===== config.mk =====
export PLATFORM = ihp-sg13g2
export DESIGN_NAME = wbm_uart_sched
export DESIGN_NICKNAME = d
export VERILOG_FILES = /design/src/rtl/wbm_uart_sched_pkg.sv /design/src/rtl/wbm_uart_rr_arbiter.sv /design/src/rtl/wbm_uart_sched.sv
export SDC_FILE = /design/constraint.sdc
export NUM_CORES = 1
export LEC_CHECK = 0
export BUFFER_PORTS_ARGS = -buffer_cell sg13g2_buf_2
export CAP_MARGIN = 40
export CORE_MARGIN = 20
export CORE_UTILIZATION = 34
export DETAILED_ROUTE_END_ITERATION = 7
export PLACE_DENSITY = 0.77
export SYNTH_ARGS = -nofsm -noshare
export SYNTH_HDL_FRONTEND = slang
export SYNTH_SLANG_ARGS = --single-unit

===== constraint.sdc =====
create_clock -name wb_clk_i -period 0.8 [get_ports wb_clk_i]
set_input_delay 0.08 -clock wb_clk_i [delete_from_list [all_inputs] [get_ports wb_clk_i]]
set_output_delay 0.08 -clock wb_clk_i [all_outputs]
set_load 0.005 [all_outputs]

===== src/rtl/wbm_uart_sched_pkg.sv =====
// Shared encodings and sizing helpers for the wishbone UART scheduler.
package wbm_uart_sched_pkg;

  localparam logic [1:0] ST_IDLE = 2'd0;
  localparam logic [1:0] ST_REQ  = 2'd1;
  localparam logic [1:0] ST_WAIT = 2'd2;

  localparam int FRAME_BITS_DEF = 10;

  // Width able to hold 0..pace; never narrower than one bit.
  function automatic int pace_width(input int pace);
    int w;
    w = $clog2(pace + 1);
    return (w < 1) ? 1 : w;
  endfunction

  function automatic int idx_width(input int n);
    return (n > 1) ? $clog2(n) : 1;
  endfunction

endpackage


===== src/rtl/wbm_uart_rr_arbiter.sv =====
// Round-robin arbiter with packet lock: the owner keeps the grant until its
// last byte is taken, then the pointer moves to the next index.
module wbm_uart_rr_arbiter
  import wbm_uart_sched_pkg::*;
#(
  parameter int N_REQ = 2,
  parameter int IW    = 1
) (
  input  logic             clk_i,
  input  logic             rst_ni,
  input  logic [N_REQ-1:0] valid_i,
  input  logic [N_REQ-1:0] last_i,
  input  logic             take_i,
  output logic [IW-1:0]    sel_o,
  output logic             sel_vld_o,
  output logic [N_REQ-1:0] grant_o
);

  logic          lock_q, lock_d;
  logic [IW-1:0] own_q, own_d;
  logic [IW-1:0] ptr_q, ptr_d;
  logic [IW-1:0] hi_idx, lo_idx, rr_idx;
  logic          hi_hit;
  logic          sel_last;

  // Lowest valid index at/after the pointer, else wrap to lowest valid overall.
  always_comb begin
    hi_hit = 1'b0;
    hi_idx = '0;
    lo_idx = '0;
    for (int i = N_REQ - 1; i >= 0; i--) begin
      if (valid_i[i]) begin
        lo_idx = IW'(i);
        if (IW'(i) >= ptr_q) begin
          hi_idx = IW'(i);
          hi_hit = 1'b1;
        end
      end
    end
    rr_idx = hi_hit ? hi_idx : lo_idx;
  end

  assign sel_o = lock_q ? own_q : rr_idx;

  always_comb begin
    sel_vld_o = 1'b0;
    sel_last  = 1'b0;
    for (int i = 0; i < N_REQ; i++) begin
      if (sel_o == IW'(i)) begin
        sel_vld_o = valid_i[i];
        sel_last  = last_i[i];
      end
    end
  end

  always_comb begin
    lock_d = lock_q;
    own_d  = own_q;
    ptr_d  = ptr_q;
    if (take_i) begin
      if (sel_last) begin
        lock_d = 1'b0;
        ptr_d  = (sel_o == IW'(N_REQ - 1)) ? '0 : sel_o + IW'(1);
      end else begin
        lock_d = 1'b1;
        own_d  = sel_o;
      end
    end
  end

  always_ff @(posedge clk_i or negedge rst_ni) begin
    if (!rst_ni) begin
      lock_q <= 1'b0;
      own_q  <= '0;
      ptr_q  <= '0;
    end else begin
      lock_q <= lock_d;
      own_q  <= own_d;
      ptr_q  <= ptr_d;
    end
  end

  assign grant_o = lock_q ? (N_REQ'(1) << own_q) : '0;

endmodule


===== src/rtl/wbm_uart_sched.sv =====
// Wishbone pipelined master sharing one UART slave among N_REQ TX streams,
// with frame pacing. RX read-back path enabled by WBM_UART_SCHED_RX_EN.
module wbm_uart_sched
  import wbm_uart_sched_pkg::*;
#(
  parameter int N_REQ      = 2,
  parameter int WB_CLK_HZ  = 0,
  parameter int OUTPUT_HZ  = 9600,
  parameter int FRAME_BITS = FRAME_BITS_DEF
) (
  input  logic               wb_clk_i,
  input  logic               wb_rst_ni,
  input  logic [N_REQ-1:0]   req_valid_i,
  input  logic [8*N_REQ-1:0] req_data_i,
  input  logic [N_REQ-1:0]   req_last_i,
  output logic [N_REQ-1:0]   req_ready_o,
  output logic [N_REQ-1:0]   grant_o,
  output logic               wbm_cyc_o,
  output logic               wbm_stb_o,
  output logic               wbm_we_o,
  output logic [3:0]         wbm_adr_o,
  output logic [31:0]        wbm_dat_o,
  input  logic [31:0]        wbm_dat_i,
  input  logic               wbm_ack_i,
  input  logic               wbm_stall_i,
  input  logic               irq_uart_rx_i,
  output logic               rx_valid_o,
  output logic [7:0]         rx_data_o,
  input  logic               rx_ready_i,
  output logic               rx_overrun_o
);

  localparam int TICKS = WB_CLK_HZ / OUTPUT_HZ;
  localparam int PACE  = TICKS * FRAME_BITS;
  localparam int PW    = pace_width(PACE);
  localparam int IW    = idx_width(N_REQ);

  logic [1:0]    state_q, state_d;
  logic [PW-1:0] pace_q, pace_d;
  logic          we_q, we_d;
  logic [7:0]    dat_q, dat_d;

  logic [IW-1:0] sel_idx;
  logic          sel_vld;
  logic [7:0]    sel_byte;
  logic          idle, rd_start, wr_start, ack_ev;

  assign idle = (state_q == ST_IDLE);

  wbm_uart_rr_arbiter #(.N_REQ(N_REQ), .IW(IW)) u_arb (
    .clk_i     (wb_clk_i),
    .rst_ni    (wb_rst_ni),
    .valid_i   (req_valid_i),
    .last_i    (req_last_i),
    .take_i    (wr_start),
    .sel_o     (sel_idx),
    .sel_vld_o (sel_vld),
    .grant_o   (grant_o)
  );

  always_comb begin
    sel_byte = 8'h00;
    for (int i = 0; i < N_REQ; i++) begin
      if (sel_idx == IW'(i)) sel_byte = req_data_i[8*i +: 8];
    end
  end

  // Reset gates the accept so req_ready_o stays low while wb_rst_ni is asserted.
  assign wr_start = wb_rst_ni & idle & ~rd_start & (pace_q == '0) & sel_vld;
  assign ack_ev   = wbm_ack_i & (((state_q == ST_REQ) & ~wbm_stall_i) | (state_q == ST_WAIT));

  always_comb begin
    state_d = state_q;
    we_d    = we_q;
    dat_d   = dat_q;
    pace_d  = (pace_q != '0) ? pace_q - PW'(1) : pace_q;
    case (state_q)
      ST_IDLE: begin
        if (rd_start) begin
          state_d = ST_REQ;
          we_d    = 1'b0;
          dat_d   = 8'h00;
        end else if (wr_start) begin
          state_d = ST_REQ;
          we_d    = 1'b1;
          dat_d   = sel_byte;
        end
      end
      ST_REQ:  if (!wbm_stall_i) state_d = wbm_ack_i ? ST_IDLE : ST_WAIT;
      ST_WAIT: if (wbm_ack_i) state_d = ST_IDLE;
      default: state_d = ST_IDLE;
    endcase
    if (ack_ev && we_q) pace_d = PW'(PACE);
  end

  always_ff @(posedge wb_clk_i or negedge wb_rst_ni) begin
    if (!wb_rst_ni) begin
      state_q <= ST_IDLE;
      pace_q  <= '0;
      we_q    <= 1'b0;
      dat_q   <= 8'h00;
    end else begin
      state_q <= state_d;
      pace_q  <= pace_d;
      we_q    <= we_d;
      dat_q   <= dat_d;
    end
  end

  assign wbm_cyc_o   = ~idle;
  assign wbm_stb_o   = (state_q == ST_REQ);
  assign wbm_we_o    = we_q & ~idle;
  assign wbm_adr_o   = 4'h0;
  assign wbm_dat_o   = {24'h0, dat_q};
  assign req_ready_o = wr_start ? (N_REQ'(1) << sel_idx) : '0;

`ifdef WBM_UART_SCHED_RX_EN
  logic       irq_q, rx_pend_q, rx_valid_q, ovr_q;
  logic [7:0] rx_data_q;
  logic       irq_rise;
  logic       unused_dat;

  assign irq_rise   = irq_uart_rx_i & ~irq_q;
  // A waiting byte holds off the next read, but never the TX path.
  assign rd_start   = wb_rst_ni & idle & rx_pend_q & ~rx_valid_q;
  assign unused_dat = ^wbm_dat_i[31:8];

  always_ff @(posedge wb_clk_i or negedge wb_rst_ni) begin
    if (!wb_rst_ni) begin
      irq_q      <= 1'b0;
      rx_pend_q  <= 1'b0;
      rx_valid_q <= 1'b0;
      rx_data_q  <= 8'h00;
      ovr_q      <= 1'b0;
    end else begin
      irq_q <= irq_uart_rx_i;
      // A new edge while the previous byte is still unread loses that byte.
      ovr_q <= irq_rise & rx_pend_q & ~rd_start;
      if (irq_rise)      rx_pend_q <= 1'b1;
      else if (rd_start) rx_pend_q <= 1'b0;
      if (ack_ev && !we_q) begin
        rx_valid_q <= 1'b1;
        rx_data_q  <= wbm_dat_i[7:0];
      end else if (rx_valid_q && rx_ready_i) begin
        rx_valid_q <= 1'b0;
      end
    end
  end

  assign rx_valid_o   = rx_valid_q;
  assign rx_data_o    = rx_data_q;
  assign rx_overrun_o = ovr_q;
`else
  logic unused_rx;

  assign rd_start     = 1'b0;
  assign unused_rx    = ^{irq_uart_rx_i, rx_ready_i, wbm_dat_i};
  assign rx_valid_o   = 1'b0;
  assign rx_data_o    = 8'h00;
  assign rx_overrun_o = 1'b0;
`endif

endmodule


===== ihp-sg13g2_excerpts/config.mk =====
# Excerpt of ihp-sg13g2/config.mk
# The design's config.mk overrides what is set with ?=.
export DONT_USE_CELLS += \
sg13g2_lgcp_1 \
sg13g2_sighold \
sg13g2_slgcp_1 \
sg13g2_dfrbp_2
export MIN_ROUTING_LAYER    ?= Metal2
export MAX_ROUTING_LAYER    ?= Metal5

===== ihp-sg13g2_excerpts/tech.lef =====
# Excerpt of ihp-sg13g2/lef/sg13g2_tech.lef
LAYER Metal2
  TYPE ROUTING ;
  DIRECTION VERTICAL ;
  PITCH 0.48 ;
  WIDTH 0.20 ;
END Metal2
LAYER Metal3
  TYPE ROUTING ;
  DIRECTION HORIZONTAL ;
  PITCH 0.42 ;
  WIDTH 0.20 ;
END Metal3
LAYER Metal4
  TYPE ROUTING ;
  DIRECTION VERTICAL ;
  PITCH 0.48 ;
  WIDTH 0.20 ;
END Metal4
LAYER Metal5
  TYPE ROUTING ;
  DIRECTION HORIZONTAL ;
  PITCH 0.42 ;
  WIDTH 0.20 ;
END Metal5
# Excerpt of ihp-sg13g2/lef/sg13g2_stdcell.lef
SITE CoreSite
  CLASS CORE ;
  SIZE 0.48 BY 3.78 ;
END CoreSite

===== ihp-sg13g2_excerpts/setRC.tcl =====
# Excerpt of ihp-sg13g2/setRC.tcl
# kohm/um and pF/um, for estimates until the routed wires are extracted.
set_layer_rc -layer Metal2 -resistance 2.53519E-03 -capacitance 1.69121E-04
set_layer_rc -layer Metal3 -resistance 1.54329E-03 -capacitance 1.82832E-04
set_layer_rc -layer Metal4 -resistance 6.31424E-04 -capacitance 1.66454E-04
set_layer_rc -layer Metal5 -resistance 6.84051E-04 -capacitance 8.57431E-05
set_wire_rc -signal -resistance 2.07259E-03 -capacitance 1.73072E-04
set_wire_rc -clock -resistance 2.48603E-03 -capacitance 1.44812E-04

===== ihp-sg13g2_excerpts/cells.lib =====
/* An excerpt, not the whole library; the values are those that the flow read. It holds, for a
   selection of cell families, the type with the most total area after synthesis. It also covers
   part of the worst setup path after layout. Some of that path's arcs have their delay table, with
   only the index points near the path's slews and loads. Of an arc's conditions, only those that
   set its delay on the path are kept. The other tables are samples, cut to their first index
   points. Everything else is left out. */
/* ihp-sg13g2/lib/sg13g2_stdcell_typ_1p20V_25C.lib */
library (sg13g2_stdcell_typ_1p20V_25C) {
  delay_model : table_lookup;
  capacitive_load_unit (1,pf);
  leakage_power_unit : "1pW";
  time_unit : "1ns";
  voltage_unit : "1V";
  nom_temperature : 25;
  nom_voltage : 1.2;
  operating_conditions (sg13g2_stdcell_typ_1p20V_25C) {
    process : 1;
    temperature : 25;
    voltage : 1.2;
  }
  power_lut_template (POWER_7x7ds1) {
    variable_1 : input_transition_time;
    variable_2 : total_output_net_capacitance;
  }
  lu_table_template (TIMING_DELAY_7x7ds1) {
    variable_1 : input_net_transition;
    variable_2 : total_output_net_capacitance;
  }
  power_lut_template (passive_POWER_7x1ds1) {
    variable_1 : input_transition_time;
  }
  cell (sg13g2_a21o_2) {
    area : 14.5152;
    pin (X) {
      direction : "output";
      function : "((A1*A2)+B1)";
      timing () {
        related_pin : "A2";
        timing_sense : positive_unate;
        timing_type : combinational;
        when : "!B1";
        cell_fall (TIMING_DELAY_7x7ds1) {
          index_1 ("0.0186, 0.0966");
          index_2 ("0.001, 0.0468, 0.078");
          values ( \
            "0.125686, 0.20309, 0.240472", \
            "0.157745, 0.235208, 0.272843" \
          );
        }
      }
    }
    pin (A1) {
      direction : "input";
      capacitance : 0.00289873;
    }
    pin (A2) {
      direction : "input";
      capacitance : 0.00289238;
    }
    pin (B1) {
      direction : "input";
      capacitance : 0.00274853;
    }
  }
  cell (sg13g2_and2_1) {
    area : 9.072;
    pin (X) {
      direction : "output";
      function : "(A*B)";
      timing () {
        related_pin : "A";
        timing_sense : positive_unate;
        timing_type : combinational;
        cell_fall (TIMING_DELAY_7x7ds1) {
          index_1 ("0.0186, 0.0966, 0.174");
          index_2 ("0.001, 0.0234");
          values ( \
            "0.0563805, 0.112298", \
            "0.0899375, 0.147249", \
            "0.110853, 0.169767" \
          );
        }
      }
    }
    pin (A) {
      direction : "input";
      capacitance : 0.00254256;
    }
    pin (B) {
      direction : "input";
      capacitance : 0.00253612;
    }
  }
  cell (sg13g2_buf_1) {
    area : 7.2576;
    cell_leakage_power : 110.317;
    pin (X) {
      direction : "output";
      function : "A";
      timing () {
        related_pin : "A";
        timing_sense : positive_unate;
        timing_type : combinational;
        cell_fall (TIMING_DELAY_7x7ds1) {
          index_1 ("0.0186, 0.0966");
          index_2 ("0.001, 0.0234");
          values ( \
            "0.0526983, 0.107891", \
            "0.0854813, 0.142136" \
          );
        }
      }
      internal_power () {
        related_pin : "A";
        rise_power (POWER_7x7ds1) {
          index_1 ("0.0186, 0.0966, 0.174");
          index_2 ("0.001, 0.0234");
          values ( \
            "0.00571442, 0.00612442", \
            "0.00544305, 0.00577911", \
            "0.00548104, 0.00572757" \
          );
        }
      }
    }
    pin (A) {
      direction : "input";
      capacitance : 0.00226339;
    }
  }
  cell (sg13g2_buf_2) {
    area : 9.072;
    pin (X) {
      direction : "output";
      function : "A";
      timing () {
        related_pin : "A";
        timing_sense : positive_unate;
        timing_type : combinational;
        cell_fall (TIMING_DELAY_7x7ds1) {
          index_1 ("0.0186, 0.0966");
          index_2 ("0.001, 0.0468");
          values ( \
            "0.0610477, 0.122568", \
            "0.0973287, 0.160149" \
          );
        }
      }
    }
    pin (A) {
      direction : "input";
      capacitance : 0.00261926;
    }
  }
  cell (sg13g2_dfrbpq_1) {
    area : 48.9888;
    cell_leakage_power : 510.516;
    pin (Q) {
      direction : "output";
      function : "IQ";
      timing () {
        related_pin : "CLK";
        timing_sense : non_unate;
        timing_type : rising_edge;
        cell_fall (TIMING_DELAY_7x7ds1) {
          index_1 ("0.0186, 0.0966, 0.174");
          index_2 ("0.001, 0.0234");
          values ( \
            "0.154285, 0.209118", \
            "0.191894, 0.246853", \
            "0.217177, 0.272107" \
          );
        }
      }
    }
    pin (CLK) {
      direction : "input";
      capacitance : 0.00276968;
      internal_power () {
        rise_power (passive_POWER_7x1ds1) {
          index_1 ("0.0186, 0.0966");
          values ( \
            "0.0110468, 0.0106605" \
          );
        }
      }
    }
    pin (D) {
      direction : "input";
      capacitance : 0.00141962;
    }
    pin (RESET_B) {
      direction : "input";
      capacitance : 0.00508666;
    }
    ff (IQ,IQN) {
      clear : "RESET_B'";
      clocked_on : "CLK";
      next_state : "D";
    }
  }
  cell (sg13g2_inv_1) {
    area : 5.4432;
    cell_leakage_power : 63.0032;
    pin (Y) {
      direction : "output";
      function : "!(A)";
    }
    pin (A) {
      direction : "input";
      capacitance : 0.00286745;
    }
  }
  cell (sg13g2_mux2_1) {
    area : 18.144;
    cell_leakage_power : 246.339;
    pin (X) {
      direction : "output";
      function : "(!S*A0)+(S*A1)";
    }
    pin (A0) {
      direction : "input";
      capacitance : 0.00278055;
    }
    pin (A1) {
      direction : "input";
      capacitance : 0.00288461;
    }
    pin (S) {
      direction : "input";
      capacitance : 0.00505031;
    }
  }
  cell (sg13g2_nand2b_1) {
    area : 9.072;
    pin (Y) {
      direction : "output";
      function : "!(!A_N*B)";
      timing () {
        related_pin : "A_N";
        timing_sense : positive_unate;
        timing_type : combinational;
        cell_fall (TIMING_DELAY_7x7ds1) {
          index_1 ("0.0186, 0.0966");
          index_2 ("0.001, 0.0234");
          values ( \
            "0.0626503, 0.158686", \
            "0.0948581, 0.191487" \
          );
        }
      }
    }
    pin (A_N) {
      direction : "input";
      capacitance : 0.00224218;
    }
    pin (B) {
      direction : "input";
      capacitance : 0.00302537;
    }
  }
}

### Cells and area after synthesis, for the excerpt's cell types

Instances and area:

| cell type | count | area (µm²) |
|---|---|---|
| dfrbpq_1 | 14 | 685.8 |
| buf_1 | 38 | 275.8 |
| mux2_1 | 9 | 163.3 |
| inv_1 | 21 | 114.3 |
| nand2b_1 | 4 | 36.3 |
| and2_1 | 3 | 27.2 |
| buf_2 | 1 | 9.1 |
| types not in the excerpt (15) | 43 | 422.4 |
| all cells | 133 | 1734.2 |

### Slew, load and delay along the final worst setup path

Loads are pin plus wire capacitance. Wire resistance can move a delay away from a plain table lookup.

| launch | value |
|---|---|
| path kind | register to output |
| launch clock arrival | 0.1774 ns |

Arc by arc:

| cell type | pins | transitions | wire delay to the input (ns) | slew at the input (ns) | fanout | load (pF) | cell delay (ns) | output arrival (ns) |
|---|---|---|---|---|---|---|---|---|
| dfrbpq_1 | CLK to Q | rise to fall | 0.0000 | 0.0493 | 2 | 0.0056 | 0.1803 | 0.3577 |
| nand2b_1 | A_N to Y | fall to fall | 0.0000 | 0.0267 | 2 | 0.0060 | 0.0876 | 0.4453 |
| a21o_2 | A2 to X | fall to fall | 0.0000 | 0.0482 | 4 | 0.0163 | 0.1637 | 0.6090 |
| buf_1 | A to X | fall to fall | 0.0002 | 0.0488 | 1 | 0.0131 | 0.0954 | 0.7046 |
| buf_8 | A to X | fall to fall | 0.0002 | 0.0495 | 6 | 0.0396 | 0.0912 | 0.7960 |
| and2_1 | A to X | fall to fall | 0.0004 | 0.0302 | 1 | 0.0036 | 0.0680 | 0.8644 |
| buf_2 | A to X | fall to fall | 0.0000 | 0.0226 | 1 | 0.0084 | 0.0728 | 0.9373 |

| end of the path | value |
|---|---|
| arrival | 0.9374 ns |
| data required time | 0.7200 ns |
| slack | -0.2174 ns |

==> results.tsv <==
metric	value	unit
Leak Pwr	162.8	nW
drt drc	0	
WL per Instance	22.96	um
final-stage net count	260	
Design Area, Final	0.002400	mm^2
# port buffers	38	
CP Cell Sequence	nand2b_1, a21o_2, buf_1, buf_8, and2_1, buf_2	
combinational power share	47.1	%
fin. max-slew vios	0	
CP Class	register to output pin	
Cell Int Power	2.324	mW
Metal3 Track Usage GR	8.144	%
first-pass GRT wire length	6.523	mm
CP peak stage delay	180	ps
CTS sink cnt	14	
yosys synthesis warning count	1	
clock insertion delay at the later pin of the skew report	180	ps
clock-pin slew on the worst setup and hold paths	50	ps
Area Growth Syn to Fin	38.39	%
Metal4 usage in global routing	0	%
Distinct cells, synth	22	
Non-Filler Instances	201	
clock buffer depth	2	
# IOs	111	
number of DRC markers in iteration 0	47	
overall routing resource usage	5.044	%
gpl congestion	0.5448	
CTS H-tree depth	1	
register area share after synthesis	39.55	%
crit path DAT	940	ps
Num CTS Buffers	3	
WP data required	720	ps
# Max-Cap Violations	0	
DP Worst Slack	-125.3	ps
slack of the critical path	-217.4	ps
Initial Util	35.89	%
Cells after Synth	133	
largest net degree at the start of global routing	9	
status	finished with violations	
Post-DRT Antenna Nets	0	
final hold violations	0	
CP Capture Type	output pin	
Overflow after GRT	0	
DRT Wirelength	4.614	mm
clock root buffer	buf_4	
R2R Setup Slk	-190	ps
routing usage on Metal2	12.62	%
core footprint	0.004834	mm^2
Die Width	111.4	um
Max Fanout on Critical Path	6	
Min-Delay Path Class	primary input to register	
# Taps	0	
clock share of power	9.1	%
most frequent cells after synthesis	buf_1, inv_1, dfrbpq_1, a22oi_1, nor2_1	
cell with the most instances after synthesis	buf_1	
Area after DPL	0.002212	mm^2
Yosys top cell area share	39.55	%
Synth Flop Type	dfrbpq_1	
row cnt	18	
power density cells	1337	mW/mm^2
post-DP HPWL	3.705	mm
Hold Slack	78.59	ps
worst vdd ir	13.04	mV
CP Launch Type	register	
initial antenna violation count	0	
syn avg cell area	13.04	um^2
Slew HR	92.49	%
Pwr Total	3.209	mW
Antenna Cells	0	
Sequential Power Share	43.8	%
share of cells above drive strength 1	30.85	%
Final Util	49.66	%
synthesis-stage register bit count	14	
max-fanout violation count	0	
post-synth top area cell	dfrbpq_1	
Tmin final	1017	ps
Total Neg Setup Slack	-2597	ps
Slowest-stage cell, CP	dfrbpq_1	
failing checks	setup timing	
Sw Ratio	27.56	%
Least-Margin Pin Slew	188.2	ps
chip height	111.4	um
Die ar.	0.01242	mm^2
synthesized cell area	0.001735	mm^2
vias in the first global route	921	
routed via count	867	
Worst Skew	4.777	ps
gr busiest metal	Metal2	
Cell Count Post-Placement	189	
detailed-route vias per instance	4.313	
synth top area cells	dfrbpq_1, buf_1, mux2_1	
period utilization	127.2	%
1st-pass router iterations	4	
Finish-stage setup viols	15	
CTS tree	built	
fmax	982.9	MHz
RSZ-0062 raised after global routing	true	
Sw Pwr	0.8842	mW
-- critical path: cells and delay by family, from the launching register on --
family          cells  cell delay (ps)
compound gates      1              160
buf+inv             3              260
flops               1              180
simple gates        2              160
-- layout make-up --
| type | count | area [um^2] |
|---|---|---|
| timing repair buffer | 69 | 645.9 |
| clock buffer | 4 | 50.80 |
| tie | 38 | 275.8 |
| multi-input combinational | 55 | 622.3 |
| inverter | 21 | 114.3 |
| sequential | 14 | 691.3 |
| fill | 307 | 2433 |
-- cells by family (layout without fill, tap and decap cells) --
family | Yosys count | after routing | share of synthesized area (%)
compound gates | 17 | 17 | 10.13
buf+inv | 63 | 94 | 26.05
flops | 14 | 14 | 39.55
mux | 9 | 9 | 9.416
other cells | 1 | 38 | 0.4185
simple gates | 29 | 29 | 14.44
-- repair_timing --
item,CTS,global route
setup buffers,5,5
hold buffers,0,1
pin swaps,10,10
endpoints found under the hold margin,0,1
setup endpoints to repair,16,19
gates resized for setup,9,10
-- layout by cell type, fill, tap and decap left out --
cell type and instances:
inv_1 21, buf_2 44, buf_1 21, and3_1 1, nand2_2 1, and2_1 3
buf_4 4, tielo 38, nand2_1 2, mux2_1 9, nand3b_1 1, nor2b_1 1
a21oi_1 1, nand3_1 2, a21o_2 1, dlygate4sd3_1 1, nor2_2 2, buf_8 3
nand2b_1 4, nor2_1 8, nor3_2 1, or3_1 1, dfrbpq_2 3, o21ai_1 4
nor2b_2 2, a21oi_2 1, dfrbpq_1 11, a22oi_1 10
-- power groups by stage --
stage               clock network [mW]  logic [mW]  registers (mW)
finish                           0.292        1.51            1.41
global route                     0.333        1.67            1.43
CTS                              0.295        1.41            1.41
detailed placement                   0        1.29            1.42
global placement                     0        1.28            1.41
floorplan                            0       0.784            1.41
-- flip-flops by register name, indices dropped and copies added, names as in the netlist --
signal and flops:
state_q 2, u_arb.lock_q 1, u_arb.ptr_q 1, we_q 1
dat_q 8, u_arb.own_q 1
-- worst paths after layout --
kind / startpoint / end / depth (start not counted)
worst min register to register: we_q / we_q / 1
worst max-delay path: u_arb.ptr_q / req_ready_o[1] / 6
max in group asynchronous: wb_rst_ni / u_arb.lock_q / 2
min in group asynchronous: wb_rst_ni / state_q[0] / 1
worst max register to register: u_arb.ptr_q / dat_q[2] / 6
worst min-delay path: wbm_stall_i / state_q[0] / 3
-- metal layers --
metal / wire (um) / vias up
Metal3: 1964 / 22
Metal1: - / 491
Metal4: 121 / 0
Metal5: 0 / -
Metal2: 2528 / 354
Power figures use the tool's default switching activity.
